File: config.mk
export PLATFORM = asap7
export DESIGN_NAME = conv_mac_sequencer
export DESIGN_NICKNAME = d
export VERILOG_FILES = /design/src/rtl/conv_mac_sequencer.sv
export SDC_FILE = /design/constraint.sdc
export NUM_CORES = 1
export LEC_CHECK = 0
export ABC_AREA = 1
export BUFFER_PORTS_ARGS = -buffer_cell BUFx2_ASAP7_75t_R
export CAP_MARGIN = 10
export CORE_MARGIN = 0.75
export CORE_UTILIZATION = 53
export CORNER = BC
export CTS_CLUSTER_SIZE = 30
export DETAILED_ROUTE_END_ITERATION = 10
export GPL_TIMING_DRIVEN = 0
export PLACE_DENSITY = 0.83
export SLEW_MARGIN = 10
export SYNTH_ARGS = -nofsm -noshare
export SYNTH_HDL_FRONTEND = slang
export SYNTH_SLANG_ARGS = --single-unit
File: constraint.sdc
# times in ps, capacitances in fF
create_clock -name clk -period 790 [get_ports clk]
set_input_delay 118.5 -clock clk [delete_from_list [all_inputs] [get_ports clk]]
set_output_delay 118.5 -clock clk [all_outputs]
set_load 2 [all_outputs]
File: src/rtl/conv_mac_sequencer.sv
// Beat sequencer for the multiply array: walks pixel-group x channel-group loops,
// handshakes with the feature buffer and delays accumulator tags by the multiplier latency.
module conv_mac_sequencer #(
  parameter int unsigned KERNEL_NUM   = 1,
  parameter int unsigned MULT_LATENCY = 3,
  parameter int unsigned CH_W         = 10,
  parameter int unsigned PIX_W        = 16
) (
  input  logic              clk,
  input  logic              rst,
  input  logic              start,
  input  logic [CH_W-1:0]   cfg_ch_grp,
  input  logic [PIX_W-1:0]  cfg_pix_grp,
  output logic              busy,
  output logic              done,
  output logic              data_req,
  input  logic              data_rdy,
  output logic [CH_W+3:0]   wt_addr,
  output logic              acc_en,
  output logic              acc_first,
  output logic              acc_last,
  output logic [PIX_W-1:0]  out_pix
);

  localparam int unsigned AW    = CH_W + 4;
  localparam int unsigned CNT_W = (MULT_LATENCY > 1) ? $clog2(MULT_LATENCY) : 1;

  localparam logic [1:0] IDLE  = 2'd0;
  localparam logic [1:0] RUN   = 2'd1;
  localparam logic [1:0] DRAIN = 2'd2;

  logic [1:0]       state_q, state_d;
  logic [CH_W-1:0]  n_q, n_d, ch_q, ch_d;
  logic [PIX_W-1:0] p_q, p_d, pix_q, pix_d;
  logic [AW-1:0]    wt_q, wt_d;
  logic [CNT_W-1:0] cnt_q, cnt_d;
  logic             done_d;
  logic             fire, ch_wrap, last_beat;

  logic [MULT_LATENCY-1:0] tag_v, tag_f, tag_l;
  logic [PIX_W-1:0]        tag_p [MULT_LATENCY];

  assign fire      = (state_q == RUN) && data_rdy;
  assign ch_wrap   = (ch_q == n_q - CH_W'(1));
  assign last_beat = ch_wrap && (pix_q == p_q - PIX_W'(1));

  // Next-state, loop counters and weight address (kept as ch_idx * KERNEL_NUM by stride adds)
  always_comb begin
    state_d = state_q;
    n_d     = n_q;
    p_d     = p_q;
    ch_d    = ch_q;
    pix_d   = pix_q;
    wt_d    = wt_q;
    cnt_d   = cnt_q;
    done_d  = 1'b0;
    case (state_q)
      IDLE: begin
        if (start) begin
          if (cfg_ch_grp == '0 || cfg_pix_grp == '0) begin
            done_d = 1'b1;
          end else begin
            n_d     = cfg_ch_grp;
            p_d     = cfg_pix_grp;
            ch_d    = '0;
            pix_d   = '0;
            wt_d    = '0;
            state_d = RUN;
          end
        end
      end
      RUN: begin
        if (fire) begin
          if (ch_wrap) begin
            ch_d  = '0;
            wt_d  = '0;
            pix_d = last_beat ? '0 : pix_q + PIX_W'(1);
          end else begin
            ch_d = ch_q + CH_W'(1);
            wt_d = wt_q + AW'(KERNEL_NUM);
          end
          if (last_beat) begin
            state_d = DRAIN;
            cnt_d   = CNT_W'(MULT_LATENCY - 1);
          end
        end
      end
      DRAIN: begin
        if (cnt_q == '0) begin
          state_d = IDLE;
          done_d  = 1'b1;
        end else begin
          cnt_d = cnt_q - CNT_W'(1);
        end
      end
      default: state_d = IDLE;
    endcase
  end

  always_ff @(posedge clk or posedge rst) begin
    if (rst) begin
      state_q  <= IDLE;
      n_q      <= '0;
      p_q      <= '0;
      ch_q     <= '0;
      pix_q    <= '0;
      wt_q     <= '0;
      cnt_q    <= '0;
      busy     <= 1'b0;
      done     <= 1'b0;
      data_req <= 1'b0;
    end else begin
      state_q  <= state_d;
      n_q      <= n_d;
      p_q      <= p_d;
      ch_q     <= ch_d;
      pix_q    <= pix_d;
      wt_q     <= wt_d;
      cnt_q    <= cnt_d;
      busy     <= (state_d != IDLE);
      done     <= done_d;
      data_req <= (state_d == RUN);
    end
  end

  // Tag delay line; non-fire cycles push an all-zero bubble so outputs stay qualified
  always_ff @(posedge clk or posedge rst) begin
    if (rst) begin
      tag_v <= '0;
      tag_f <= '0;
      tag_l <= '0;
      for (int i = 0; i < int'(MULT_LATENCY); i++) tag_p[i] <= '0;
    end else begin
      for (int i = int'(MULT_LATENCY) - 1; i > 0; i--) begin
        tag_v[i] <= tag_v[i-1];
        tag_f[i] <= tag_f[i-1];
        tag_l[i] <= tag_l[i-1];
        tag_p[i] <= tag_p[i-1];
      end
      tag_v[0] <= fire;
      tag_f[0] <= fire && (ch_q == '0);
      tag_l[0] <= fire && ch_wrap;
      tag_p[0] <= fire ? pix_q : '0;
    end
  end

  assign wt_addr   = wt_q;
  assign acc_en    = tag_v[MULT_LATENCY-1];
  assign acc_first = tag_f[MULT_LATENCY-1];
  assign acc_last  = tag_l[MULT_LATENCY-1];
  assign out_pix   = tag_p[MULT_LATENCY-1];

endmodule

# After elaboration in Yosys (flattened, before gate mapping)
# Index checks and enable logic that the tools add are counted.
# W data, S select, Z words.
[totals]
register_bits = 130
inputBits = 30
out_inout_bits = 36
[op_classes]
n_addsub = 6
eq_ne = 11
mux = 31
bitwise_logic = 1
n_reduce_logical = 17
[ops]
columns = ["op", "n"]
rows = [
  ["$mux W16", 6],
  ["$mux W14", 4],
  ["$mux W10", 4],
  ["$pmux W16 S2", 1],
  ["$pmux W14 S2", 1],
  ["$logic_not A10 Y1", 2],
  ["$pmux W10 S2", 1],
  ["$add A16 B1 Y16 const B", 1],
  ["$eq A16 B16 Y1", 1],
  ["$logic_not A16 Y1", 1],
  ["$mux W2", 8],
  ["$sub A16 B1 Y16 const B", 1],
  ["$add A14 B1 Y14 const B", 1],
  ["$ne A2 B2 Y1 const B", 6],
  ["$add A10 B1 Y10 const B", 1],
  ["$eq A10 B10 Y1", 1],
  ["$sub A10 B1 Y10 const B", 1],
  ["$reduce_and A4 Y1", 2],
  ["$pmux W2 S3", 1],
  ["$reduce_bool A2 Y1", 3],
  ["$reduce_and A5 Y1", 1],
  ["$eq A2 B1 Y1 const B", 2],
  ["$logic_and A1 B1 Y1", 4],
  ["$logic_not A2 Y1", 2],
  ["8 further kinds", 10],
]

# Longest topological paths before layout
# Gate-level depths: netlist (run 1).
[depth]
ltp_word = 7
mapped_depth = 15
mapped_depth_nobuf = 14

# Worst setup path before layout (run 1)
# OpenSTA, ideal clock, no wires.
[synth_timing]
path_type = "input to register"
from = "in cfg_ch_grp[4]"
to = "reg pix_q[1]"
setup_ps = 15.0
arrival_time_ps = 301.0
setup_slack_ps = 474.0
stages = 10
path_buffers = 1
cell_sequence = "OR4x1 > OR3x1 > NAND3x1 > NAND2x1 > INVx1 > AOI21x1 > BUFx4f > NAND2x1 > NAND2x1 > NOR2x1"
[synth_via]
elab_chain_cells = 4
[synth_rtl]
columns = ["element", "line", "source"]
rows = [
  ["start, declared", "12", "input logic [CH_W-1:0] cfg_ch_grp,"],
  ["$logic_not A10 Y1", "60", "if (cfg_ch_grp == '0 || cfg_pix_grp == '0) begin"],
  ["$logic_or A1 B1 Y1", "60", ""],
  ["$ne A2 B2 Y1 (no line)", "n/a", ""],
  ["$reduce_and A5 Y1 (no line)", "n/a", ""],
  ["end signal, assigned", "117", "pix_q <= pix_d;"],
  ["end, declared", "34", "logic [PIX_W-1:0] p_q, p_d, pix_q, pix_d;"],
]
# Every way passes these cells.
# A chain may end at the register's enable or synchronous reset.

# Worst setup path after layout (run 1)
[layout_timing]
from = "in cfg_pix_grp[7]"
to = "reg pix_q[1]"
[layout_via]
elab_chain_cells = 4
[layout_rtl]
columns = ["element", "line", "source"]
rows = [
  ["start, declared", "13", "input logic [PIX_W-1:0] cfg_pix_grp,"],
  ["$logic_not A16 Y1", "60", ""],
  ["$logic_or A1 B1 Y1", "60", ""],
  ["$ne A2 B2 Y1 (no line)", "n/a", ""],
  ["$reduce_and A5 Y1 (no line)", "n/a", ""],
]
# Every way passes these cells.

==> results of run 1 <==
-- final timing paths --
kind	end	from	cells after the start	slack, ps
min	tag_p[17]$_DFF_PP0_	tag_p[33]$_DFF_PP0_	1	26
max in group asynchronous	wt_addr[9]$_DFFE_PP0P_	rst	3	654
min in group asynchronous	tag_f[2]$_DFF_PP0_	rst	2	64
max reg2reg	pix_q[9]$_DFFE_PP0P_	n_q[0]$_DFFE_PP0P_	12	485
min reg2reg	tag_p[17]$_DFF_PP0_	tag_p[33]$_DFF_PP0_	1	26
max	pix_q[1]$_DFFE_PP0P_	cfg_pix_grp[7]	12	482
-- through the flow --
stage,instance area (um2),instances,worst slack (ps),hold slack [ps]
finish,121,1050,482,26.3
CTS,121,1050,486,28.2
global route,121,1050,473,28.8
global placement,115,1016,361,30.8
detailed placement,116,1018,428,31.1
floorplan,107,849,431,30.8
-- cells in the mapped netlist (3+ instances only) --
library cell / count / area [um2]
NOR3x1: 4 / 0.642
OAI21x1: 31 / 3.62
AND3x1: 46 / 4.02
AND4x1: 6 / 0.612
NOR2x2: 6 / 0.875
BUFx6f: 3 / 0.437
AO21x1: 33 / 2.89
OA21x2: 7 / 0.714
DFFASRHQNx1: 129 / 48.9
INVx1: 143 / 6.25
INVx2: 3 / 0.175
XOR2x2: 38 / 6.09
NOR2x1: 66 / 5.77
NAND2x2: 3 / 0.437
OR2x2: 4 / 0.350
NAND3x1: 17 / 2.73
NAND2x1: 92 / 8.05
BUFx2: 25 / 1.82
AND2x2: 21 / 1.84
BUFx3: 3 / 0.262
OR4x1: 7 / 0.714
AOI21x1: 17 / 1.98
XNOR2x2: 8 / 1.28
-- power by group through the flow --
stage,Sequential (mW),Clock [mW],Combinational [mW]
global placement,0.327,0,0.372
floorplan,0.320,0,0.339
finish,0.323,0.254,0.378
detailed placement,0.326,0,0.378
global route,0.326,0.264,0.396
CTS,0.322,0.256,0.379
-- sequential cells by signal, summed over array words and instances (netlist names) --
signal / count
p_q: 16
wt_addr: 14
tag_f: 3
out_pix: 16
tag_l: 3
n_q: 10
pix_q: 16
done: 1
cnt_q: 2
tag_v: 3
state_q: 2
busy: 1
ch_q: 10
tag_p: 32
-- area by class of cell --
class | count | area (um2) | share of cell area [%]
timing repair buffer | 67 | 5.38 | 4.46
multi-input combinational | 413 | 43.6 | 36.1
clock buffer | 19 | 3.67 | 3.04
inverter | 146 | 6.46 | 5.35
tie | 129 | 5.64 | 4.67
clock inverter | 13 | 1.44 | 1.20
buffer | 32 | 2.64 | 2.19
tap | 102 | 2.97 | 2.46
sequential | 129 | 48.9 | 40.5
-- per-layer routing --
| metal | vias to the layer above | global-route usage, % | share of wire [%] |
|---|---|---|---|
| M1 | 2489 | - | - |
| M2 | 3426 | 20.8 | 39 |
| M3 | 291 | 18.1 | 50 |
| M4 | 43 | 2.57 | 8.7 |
| M5 | 0 | 2.08 | 2.5 |
| M6 | 0 | 0 | 0 |
| M7 | - | 0 | 0 |
-- cells by family after synthesis --
family,Yosys count,synth area share [%]
flops,129,48.1
simple gates,274,25.8
xor+xnor,47,7.43
buf+inv,178,8.92
compound gates,92,9.68
other cells,1,0.0430
-- worst register-to-register path, stage delays in order (launching register included) --
cell         delay, ps
DFFASRHQNx1         59
NAND2x2             31
NOR2x2              19
XOR2x2              28
XOR2x2              25
NAND2x1              8
NOR2x1              13
NAND2x1              9
NOR2x1              15
OAI21x1             19
BUFx6f              25
BUFx6f              22
OAI21x1             14
==> results.md, run 1 <==
* Status: finished clean
* Worst VDD drop at 2860 uV
* M3 WL post-DR at 792 um
* Min Tclk post-route at 308 ps
* Fin crit share at 39.0%
* Longest Clk Path Bufs at 2
* Clk sinks at 129
* Yosys reg bits at 129
* Max Freq at 3250 MHz
* M4 wire length at 137 um
* Comb power frac at 39.6%
* Final #Nets at 965
* Syn avg cell area at 0.141 um2
* CTS Hold Bufs at 0
* Initial detailed-routing violation count at 171
* PwrDens at 7910 nW/um2
* GR Overflow Total at 0
* Die ar. at 236 um2
* RSZ-0062 raised after global routing: no
* H-tree levels at 4
* FILL cells at 971
* WP buf/inv at 3
* Critical path startpoint category: input pin
* Fraction of layout cells with a size suffix above 1 at 23.5%
* Cells resized by post-CTS repair at 0
* DP HPWL at 1.24 mm
* Switching Fraction at 38.4%
* Hold violation count in the final report at 0
* Clock Tree Root: BUFx4
* Slew @ Worst Pin at 93.0 ps
* Worst min path class: flop to flop
* Number of global-route vias before repair at 5793
* Sequential Power Share at 33.8%
* Psw at 0.367 mW
* Post-layout util at 63.4%
* Via count at 6249
* Commonest non-fill, non-tap cell in the layout: INVx1
* Final antenna-violating net count at 0
* Mapped Cells at 721
* Synth-to-Final Area Change at 18.8%
* Internal Pwr Total at 0.588 mW
* Die X-Extent at 15.3 um
* Data required, critical path at 832 ps
* Largest net degree at the start of global routing at 58
* Async S/R FF share, synth at 100%
* Aggregate routed wire length at 1.58 mm
* DR pass1 iterations at 4
* CP Data Arrival Time at 350 ps
* Die height at 15.3 um
* Post-CTS Setup Repair Bufs at 0
* Peak per-stage delay on the critical path at 31 ps
* Buffers added on ports at 65
* Core footprint at 190 um2
* Routability-driven placement congestion ratio at 0.589
* Synth Warn # at 1
* Most frequent cells in the layout: INVx1, DFFASRHQNx1, TIEHIx1, NAND2x1, BUFx2
* DRC at 0
* Clock power frac at 26.6%
* Layout Skew at 6.31 ps
* Yosys cell types at 32
* Top Ports at 66
* Via density per instance at 5.95
* Worst-path fanout max at 10
* CTS Buf Count at 17
* Starting density of the core at 53.4%
* Endpoints failing setup at 0
* First-pass GRT wire length at 2.66 mm
* Slew headroom at 70.9%
* CP Cell Sequence: BUFx2 -> OR4x1 -> NOR2x1 -> NAND3x1 -> NAND3x1 -> NAND2x1 -> INVx1 -> AOI21x1 -> BUFx4f -> NAND2x1 -> NAND2x1 -> NOR2x1
* Most frequent CP cell: NAND2x1
* Pwr Total at 0.955 mW
* Post-Route Setup TNS at 0 ps
* Clk Latency, worst-skew pair at 64 ps
* Main flop type after synthesis: DFFASRHQNx1
* LEAKAGE at 60.1 nW
* Total GRT Usage at 8.89%
* Max-slew violation count at 0
* Number of diodes at 0
* CP Class: input pin to flop
* Wire length on M2 at 612 um
* DR WL/cell at 1.51 um
* CTS tree: done
* CP Capture Type: flop
* # Max-Cap Violations at 0
* Clock transition at path regs at 12 ps
* Share of the yosys chip area belonging to registers at 48.1%
* Slowest stage cell, crit path: OR4x1
* Cell Rows at 51
* Delay-heaviest family, CP: simple AND/OR/NAND/NOR gates
* Post-Synthesis Cell Area at 102 um2
No activity file was read; power rests on OpenSTA's default activity.
==> run 2: changes to the inputs <==
==> constraint.sdc (replaced) <==
# times in ps, capacitances in fF
create_clock -name clk -period 300 [get_ports clk]
set_input_delay 45 -clock clk [delete_from_list [all_inputs] [get_ports clk]]
set_output_delay 45 -clock clk [all_outputs]
set_load 2 [all_outputs]
==> run 2 against run 1 <==
Against the previous run:
- worst hold slack worse by 23 ps
- first-iteration DRC count is 16% lower
- combinational power rose to 2.8 times the previous value
- via count grew 2.3%
- core utilization is 1.6 points higher
- sequential power rose to 2.6 times the previous value
- largest power group unchanged
==> results.md, run 2 (same netlist as run 1, synthesis figures left out) <==
* Hold violation count in the final report at 0 (unchanged)
* FILL cells at 953 (-1.9%)
* Synth-to-Final Area Change at 21.9%
* Slowest stage cell, crit path: DFFASRHQNx1
* Endpoints failing setup at 0 (unchanged)
* Most frequent cells in the layout: INVx1, DFFASRHQNx1, TIEHIx1, BUFx2, NAND2x1
* CP Class: flop to flop
* Die ar. at 236 um2 (unchanged)
* H-tree levels at 4 (unchanged)
* Slew @ Worst Pin at 91.3 ps (-1.71 ps)
* Worst-path fanout max at 10 (unchanged)
* CP Depth at 14 (+2)
* CTS Buf Count at 17 (unchanged)
* Via density per instance at 5.88 (-1.3%)
* Data required, critical path at 345 ps (-487 ps)
* Longest Clk Path Bufs at 2 (unchanged)
* CTS tree: done
* Fin crit share at 96.5%
* PwrDens at 20700 nW/um2 (+160%)
* Worst min path class: input pin to flop
* Die X-Extent at 15.3 um (unchanged)
* Commonest non-fill, non-tap cell in the layout: INVx1
* Max-slew violation count at 0 (unchanged)
* Core footprint at 190 um2 (unchanged)
* Most frequent CP cell: NAND2x1
* Via count at 6392 (+2.3%)
* Comb power frac at 40.9% (+1.3 points)
* Clock Tree Root: BUFx4
* Layout Skew at 5.20 ps (-1.11 ps)
* Buffers added on ports at 65 (unchanged)
* DR pass1 iterations at 4 (unchanged)
* Top Ports at 66 (unchanged)
* Starting density of the core at 53.4% (unchanged)
* Aggregate routed wire length at 1.62 mm (+2.0%)
* Status: finished clean
* DR WL/cell at 1.48 um (-1.5%)
* Final #Nets at 1003 (+3.9%)
* Multi-input logic area at 43.8 um2 (+0.40%)
* Final worst slack at 10.4 ps (-472 ps)
* Critical path startpoint category: flop
* Psw at 0.980 mW (+170%)
* Place WS at 2.74 ps (-425 ps)
* Final antenna-violating net count at 0 (unchanged)
* R2r worst-path depth at 14 (+2)
* DP Cell Count at 1018 (unchanged)
* DRC at 0 (unchanged)
* Number of global-route vias before repair at 5928 (+2.3%)
* Max Freq at 3450 MHz
* Delay-heaviest family, CP: simple AND/OR/NAND/NOR gates
* Fraction of layout cells with a size suffix above 1 at 26.8% (+3.3 points)
* WP buf/inv at 2 (-1)
* CP Cell Sequence: NAND2x1 -> NOR2x1 -> AOI21x1 -> INVx2 -> NAND2x1 -> NAND2x1 -> NAND2x1 -> NOR2x1 -> NAND3x1 -> AOI21x1 -> BUFx4f -> NAND2x1 -> NAND2x1 -> NOR2x1
* Post-layout util at 65.1% (+1.6 points)
* LEAKAGE at 62.5 nW (+4.0%)
* DP HPWL at 1.24 mm (unchanged)
* Flip-flop and latch area at 48.9 um2 (unchanged)
* Post-Layout Cell Count at 1088 (+3.6%)
* Initial detailed-routing violation count at 144 (-16%)
* Internal Pwr Total at 1.58 mW (+170%)
* Number of diodes at 0 (unchanged)
* Clk Latency, worst-skew pair at 63 ps (about the same)
* Slew headroom at 71.5% (+0.53 points)
* GR Overflow Total at 0 (unchanged)
* Die height at 15.3 um (unchanged)
* Worst VDD drop at 7520 uV (+160%)
* Hold Crit Depth at 2 (+1)
* Min Tclk post-route at 290 ps
* CP Capture Type: flop
* Largest net degree at the start of global routing at 58 (unchanged)
* # Max-Cap Violations at 0 (unchanged)
* Switching Fraction at 38.3% (-0.16 points)
* Clock power frac at 26.1% (-0.5 points)
* Clk sinks at 129 (unchanged)
* Cell Rows at 51 (unchanged)
* Sequential Power Share at 33.1% (-0.7 points)
* Routability-driven placement congestion ratio at 0.589 (unchanged)
* CP Data Arrival Time at 335 ps (-15 ps)
* Peak per-stage delay on the critical path at 58 ps (+27 ps)
* Max FFs per register at 32 (unchanged)
* Post-Route Setup TNS at 0 ps (unchanged)
* Total GRT Usage at 9.00% (+0.11 points)
* Hold_ws at 3.77 ps (-22.5 ps)
* Clock transition at path regs at 13 ps (about the same)
* First-pass GRT wire length at 2.70 mm (+1.5%)
* Largest Register: tag_p
run 2: cell count changes in the layout (fill, tap and decap cells not counted), sizes merged:
cell	change
BUF	+38
run 2: layer usage:
layer  wire length (um)  track usage, %
M2                  608            21.3
M3                  825            18.5
M4                  145            2.36
M5                   36            2.07
M6                    0               0
M7                    0               0
run 2: final cells by class:
type | count | area share [%]
plain buffers | 32 | 2.13
well taps | 102 | 2.40
clock buffers | 19 | 2.97
multi-input cells | 413 | 35.4
inverters | 146 | 5.21
clock inverters | 13 | 1.17
repair buffers | 105 | 6.72
flip-flops and latches | 129 | 39.5
tie cells | 129 | 4.56
run 2: through the flow:
step	cell area (um2)	total power, mW
after CTS	123	2.53
after detailed placement	116	1.85
after global routing	124	2.65
final	124	2.56
after floorplan	107	1.73
after global placement	115	1.84
run 2: worst paths after layout:
check,from,endpoint,slack (ps)
max,n_q[3]$_DFFE_PP0P_,pix_q[1]$_DFFE_PP0P_,10
min,data_rdy,tag_p[35]$_DFF_PP0_,4
max reg2reg,n_q[3]$_DFFE_PP0P_,pix_q[1]$_DFFE_PP0P_,10
min reg2reg,tag_p[33]$_DFF_PP0_,tag_p[17]$_DFF_PP0_,27
max in group asynchronous,rst,wt_addr[9]$_DFFE_PP0P_,223
min in group asynchronous,rst,tag_f[2]$_DFF_PP0_,4
run 2: timing repair:
action,4_1_cts,5_1_grt
hold buffers,26,0
endpoints found under the setup margin,12,17
pin swaps,0,4
endpoints found under the hold margin,46,0
setup buffers,2,10
resized for setup,0,3
run 2: power by group through the flow:
| stage | clock network, mW | registers (mW) | logic, mW |
|---|---|---|---|
| after floorplan | 0 | 0.842 | 0.892 |
| after global placement | 0 | 0.862 | 0.978 |
| after detailed placement | 0 | 0.859 | 0.995 |
| after CTS | 0.673 | 0.845 | 1.01 |
| after global routing | 0.697 | 0.855 | 1.10 |
| final | 0.667 | 0.846 | 1.05 |
run 2: worst register-to-register path: stages (launching register included):
cell and delay [ps]:
DFFASRHQNx1 58, NAND2x1 19, NOR2x1 18, AOI21x1 18
INVx2 10, NAND2x1 13, NAND2x1 10, NAND2x1 10
NOR2x1 13, NAND3x1 18, AOI21x1 24, BUFx4f 30
NAND2x1 15, NAND2x1 9, NOR2x1 8
==> run 3: changes to the inputs <==
==> constraint.sdc (replaced) <==
# times in ps, capacitances in fF
create_clock -name clk -period 300 [get_ports clk]
set_input_delay 15 -clock clk [delete_from_list [all_inputs] [get_ports clk]]
set_output_delay 15 -clock clk [all_outputs]
set_load 2 [all_outputs]
==> run 3 against run 2 <==
Against the previous run:
- worst hold slack got worse by 1.9 ps
- clock skew increased by 0.40 ps
- power increased by 2.6%
- sequential power about the same
- critical path depth decreased by 1
- worst setup slack got worse by 2.3 ps
- combinational power increased by 6%
- register-to-register slack got worse by 2 ps
- non-clock buffer count increased by 62
- clock power about the same
- highest routed layer unchanged
==> results.md, run 3 (same netlist as run 1, synthesis figures left out) <==
* Hold Crit Depth at 5 (+3)
* Die ar. at 236 um2 (unchanged)
* GR Overflow Total at 0 (unchanged)
* R2r worst-path depth at 13 (-1)
* Place WS at 2.74 ps (unchanged)
* Comb power frac at 42.3% (+1.4 points)
* Core footprint at 190 um2 (unchanged)
* Fin crit share at 97.3% (+0.76 points)
* M2 Resource Use GR at 21.9% (+0.65 points)
* Longest Clk Path Bufs at 2 (unchanged)
* Final antenna-violating net count at 0 (unchanged)
* H-tree levels at 4 (unchanged)
* Synth-to-Final Area Change at 26.2%
* Hold violation count in the final report at 0 (unchanged)
* Number of global-route vias before repair at 6175 (+4.2%)
* Top Ports at 66 (unchanged)
* Initial detailed-routing violation count at 149 (+3.5%)
* CP Class: flop to flop
* Reg2Reg Setup Slack at 8 ps (-2 ps)
* Most frequent CP cell: NAND2x1
* Endpoints failing setup at 0 (unchanged)
* Reg2Reg Capture Point: pix_q[1]$_DFFE_PP0P_
* Status: finished clean
* R2R Path Start: n_q[3]$_DFFE_PP0P_
* Psw at 0.999 mW (+2.0%)
* Final #Nets at 1065 (+6.2%)
* Min Tclk post-route at 292 ps (+2.28 ps)
* M4 Use GR at 2.45% (+0.086 points)
* CTS Buf Count at 17 (unchanged)
* Slowest stage cell, crit path: DFFASRHQNx1
* Worst VDD drop at 7470 uV (-0.55%)
* DP HPWL at 1.24 mm (unchanged)
* Min-delay src: cfg_ch_grp[0]
* Fraction of layout cells with a size suffix above 1 at 31.0% (+4.2 points)
* Final worst slack at 8.14 ps (-2.28 ps)
* Via density per instance at 5.83 (-0.82%)
* Post-layout util at 67.4% (+2.3 points)
* Post-Route Setup TNS at 0 ps (unchanged)
* PwrDens at 20500 nW/um2 (-0.97%)
* Worst hold endpoint: n_q[0]$_DFFE_PP0P_
* First-pass GRT wire length at 2.82 mm (+4.6%)
* Max FFs per register at 32 (unchanged)
* Aggregate routed wire length at 1.72 mm (+6.3%)
* Clock power frac at 25.5% (-0.6 points)
* Largest Register: tag_p
* GR peak layer: M2
* Critical path startpoint category: flop
* Clk sinks at 129 (unchanged)
* Total GRT Usage at 9.43% (+0.43 points)
* Layout Skew at 5.61 ps (+0.403 ps)
* Max Freq at 3430 MHz (-0.78%)
* Worst-path fanout max at 10 (unchanged)
* Clock Tree Root: BUFx4
* DR pass1 iterations at 4 (unchanged)
* Hold_ws at 1.91 ps (-1.86 ps)
* CP Cell Sequence: NAND2x1 -> NOR2x2 -> NAND2x1 -> INVx1 -> OA21x2 -> NOR2x1 -> NOR2x1 -> NAND3x1 -> AOI21x1 -> BUFx4f -> NAND2x1 -> NAND2x1 -> NOR2x1
* LEAKAGE at 65.2 nW (+4.2%)
* Starting density of the core at 53.4% (unchanged)
* Routability-driven placement congestion ratio at 0.589 (unchanged)
* Internal Pwr Total at 1.63 mW (+3.0%)
* Slew @ Worst Pin at 82.9 ps (-8.37 ps)
* # Max-Cap Violations at 0 (unchanged)
* CTS tree: done
* Max-slew violation count at 0 (unchanged)
* Cell Rows at 51 (unchanged)
* Data required, critical path at 345 ps (about the same)
* Die X-Extent at 15.3 um (unchanged)
* Peak per-stage delay on the critical path at 55 ps (-3 ps)
* DRC at 0 (unchanged)
* Largest net degree at the start of global routing at 58 (unchanged)
* Clk Latency, worst-skew pair at 63 ps (about the same)
* Buffers added on ports at 65 (unchanged)
* Most frequent cells in the layout: BUFx2, INVx1, DFFASRHQNx1, TIEHIx1, NAND2x1
* Worst min path class: input pin to flop
* Via count at 6701 (+4.8%)
* Commonest non-fill, non-tap cell in the layout: BUFx2
* Slew headroom at 74.1% (+2.6 points)
* CP Data Arrival Time at 337 ps (+2 ps)
* Number of diodes at 0 (unchanged)
* CP Capture Type: flop
* Die height at 15.3 um (unchanged)
* Switching Fraction at 38.0% (-0.24 points)
* DR WL/cell at 1.49 um (+0.58%)
* M3 global-route usage at 19.6% (+1.2 points)
* Clock transition at path regs at 13 ps (about the same)
* Sequential Power Share at 32.2% (-0.9 points)
## run 3: per-layer routing
metal  vias to the layer above  routed length (um)
M1                        2689                   -
M2                        3601                 629
M3                         370                 884
M4                          41                 160
M5                           0                  43
M6                           0                   0
M7                           -                   0
## run 3: worst max-delay path by stage
stage / from / end / slack (ps) / cells after the start
after floorplan: n_q[0]$_DFFE_PP0P_ / ch_q[6]$_DFFE_PP0P_ / 22 / 12
after global placement: rst / p_q[9]$_DFFE_PP0P_ / -25 / 2
after detailed placement: p_q[1]$_DFFE_PP0P_ / pix_q[9]$_DFFE_PP0P_ / 3 / 14
after CTS: p_q[0]$_DFFE_PP0P_ / pix_q[9]$_DFFE_PP0P_ / 0.5 / 14
after global routing: n_q[3]$_DFFE_PP0P_ / pix_q[1]$_DFFE_PP0P_ / -0.4 / 13
final: n_q[3]$_DFFE_PP0P_ / pix_q[1]$_DFFE_PP0P_ / 8 / 13
## run 3: area by class of cell
type                       count  area, um2
clock buffer                  19       3.67
buffer                        32       2.64
timing repair buffer         167       12.8
sequential                   129       48.9
clock inverter                13       1.44
inverter                     146       6.46
multi-input combinational    413       43.8
tie                          129       5.64
fill                         923       62.0
tap                          102       2.97
## run 3: through the flow
stage                     area, um2  instances  power [mW]
after floorplan                 107        849        1.73
after global routing            128       1150        2.71
after global placement          115       1016        1.84
final                           128       1150        2.63
after detailed placement        116       1018        1.85
after CTS                       127       1140        2.60
## run 3: critical path: cells and delay by family (launching register included)
family | cells | cell delay (ps)
simple gates | 9 | 128
flops | 1 | 55
compound gates | 2 | 45
buf+inv | 2 | 40
## run 3: timing repair
action / CTS / global route
endpoints found under the setup margin: 12 / 18
hold endpoints to repair: 81 / 0
setup buffers: 2 / 10
gates resized for setup: 0 / 2
pin swaps: 0 / 3
hold buffers: 88 / 0
## run 3: power groups by stage
stage / Combinational [mW] / Sequential, mW / Clock, mW
floorplan: 0.892 / 0.842 / 0
detailed placement: 0.995 / 0.859 / 0
global route: 1.16 / 0.854 / 0.696
global placement: 0.978 / 0.862 / 0
CTS: 1.08 / 0.846 / 0.673
finish: 1.11 / 0.845 / 0.670
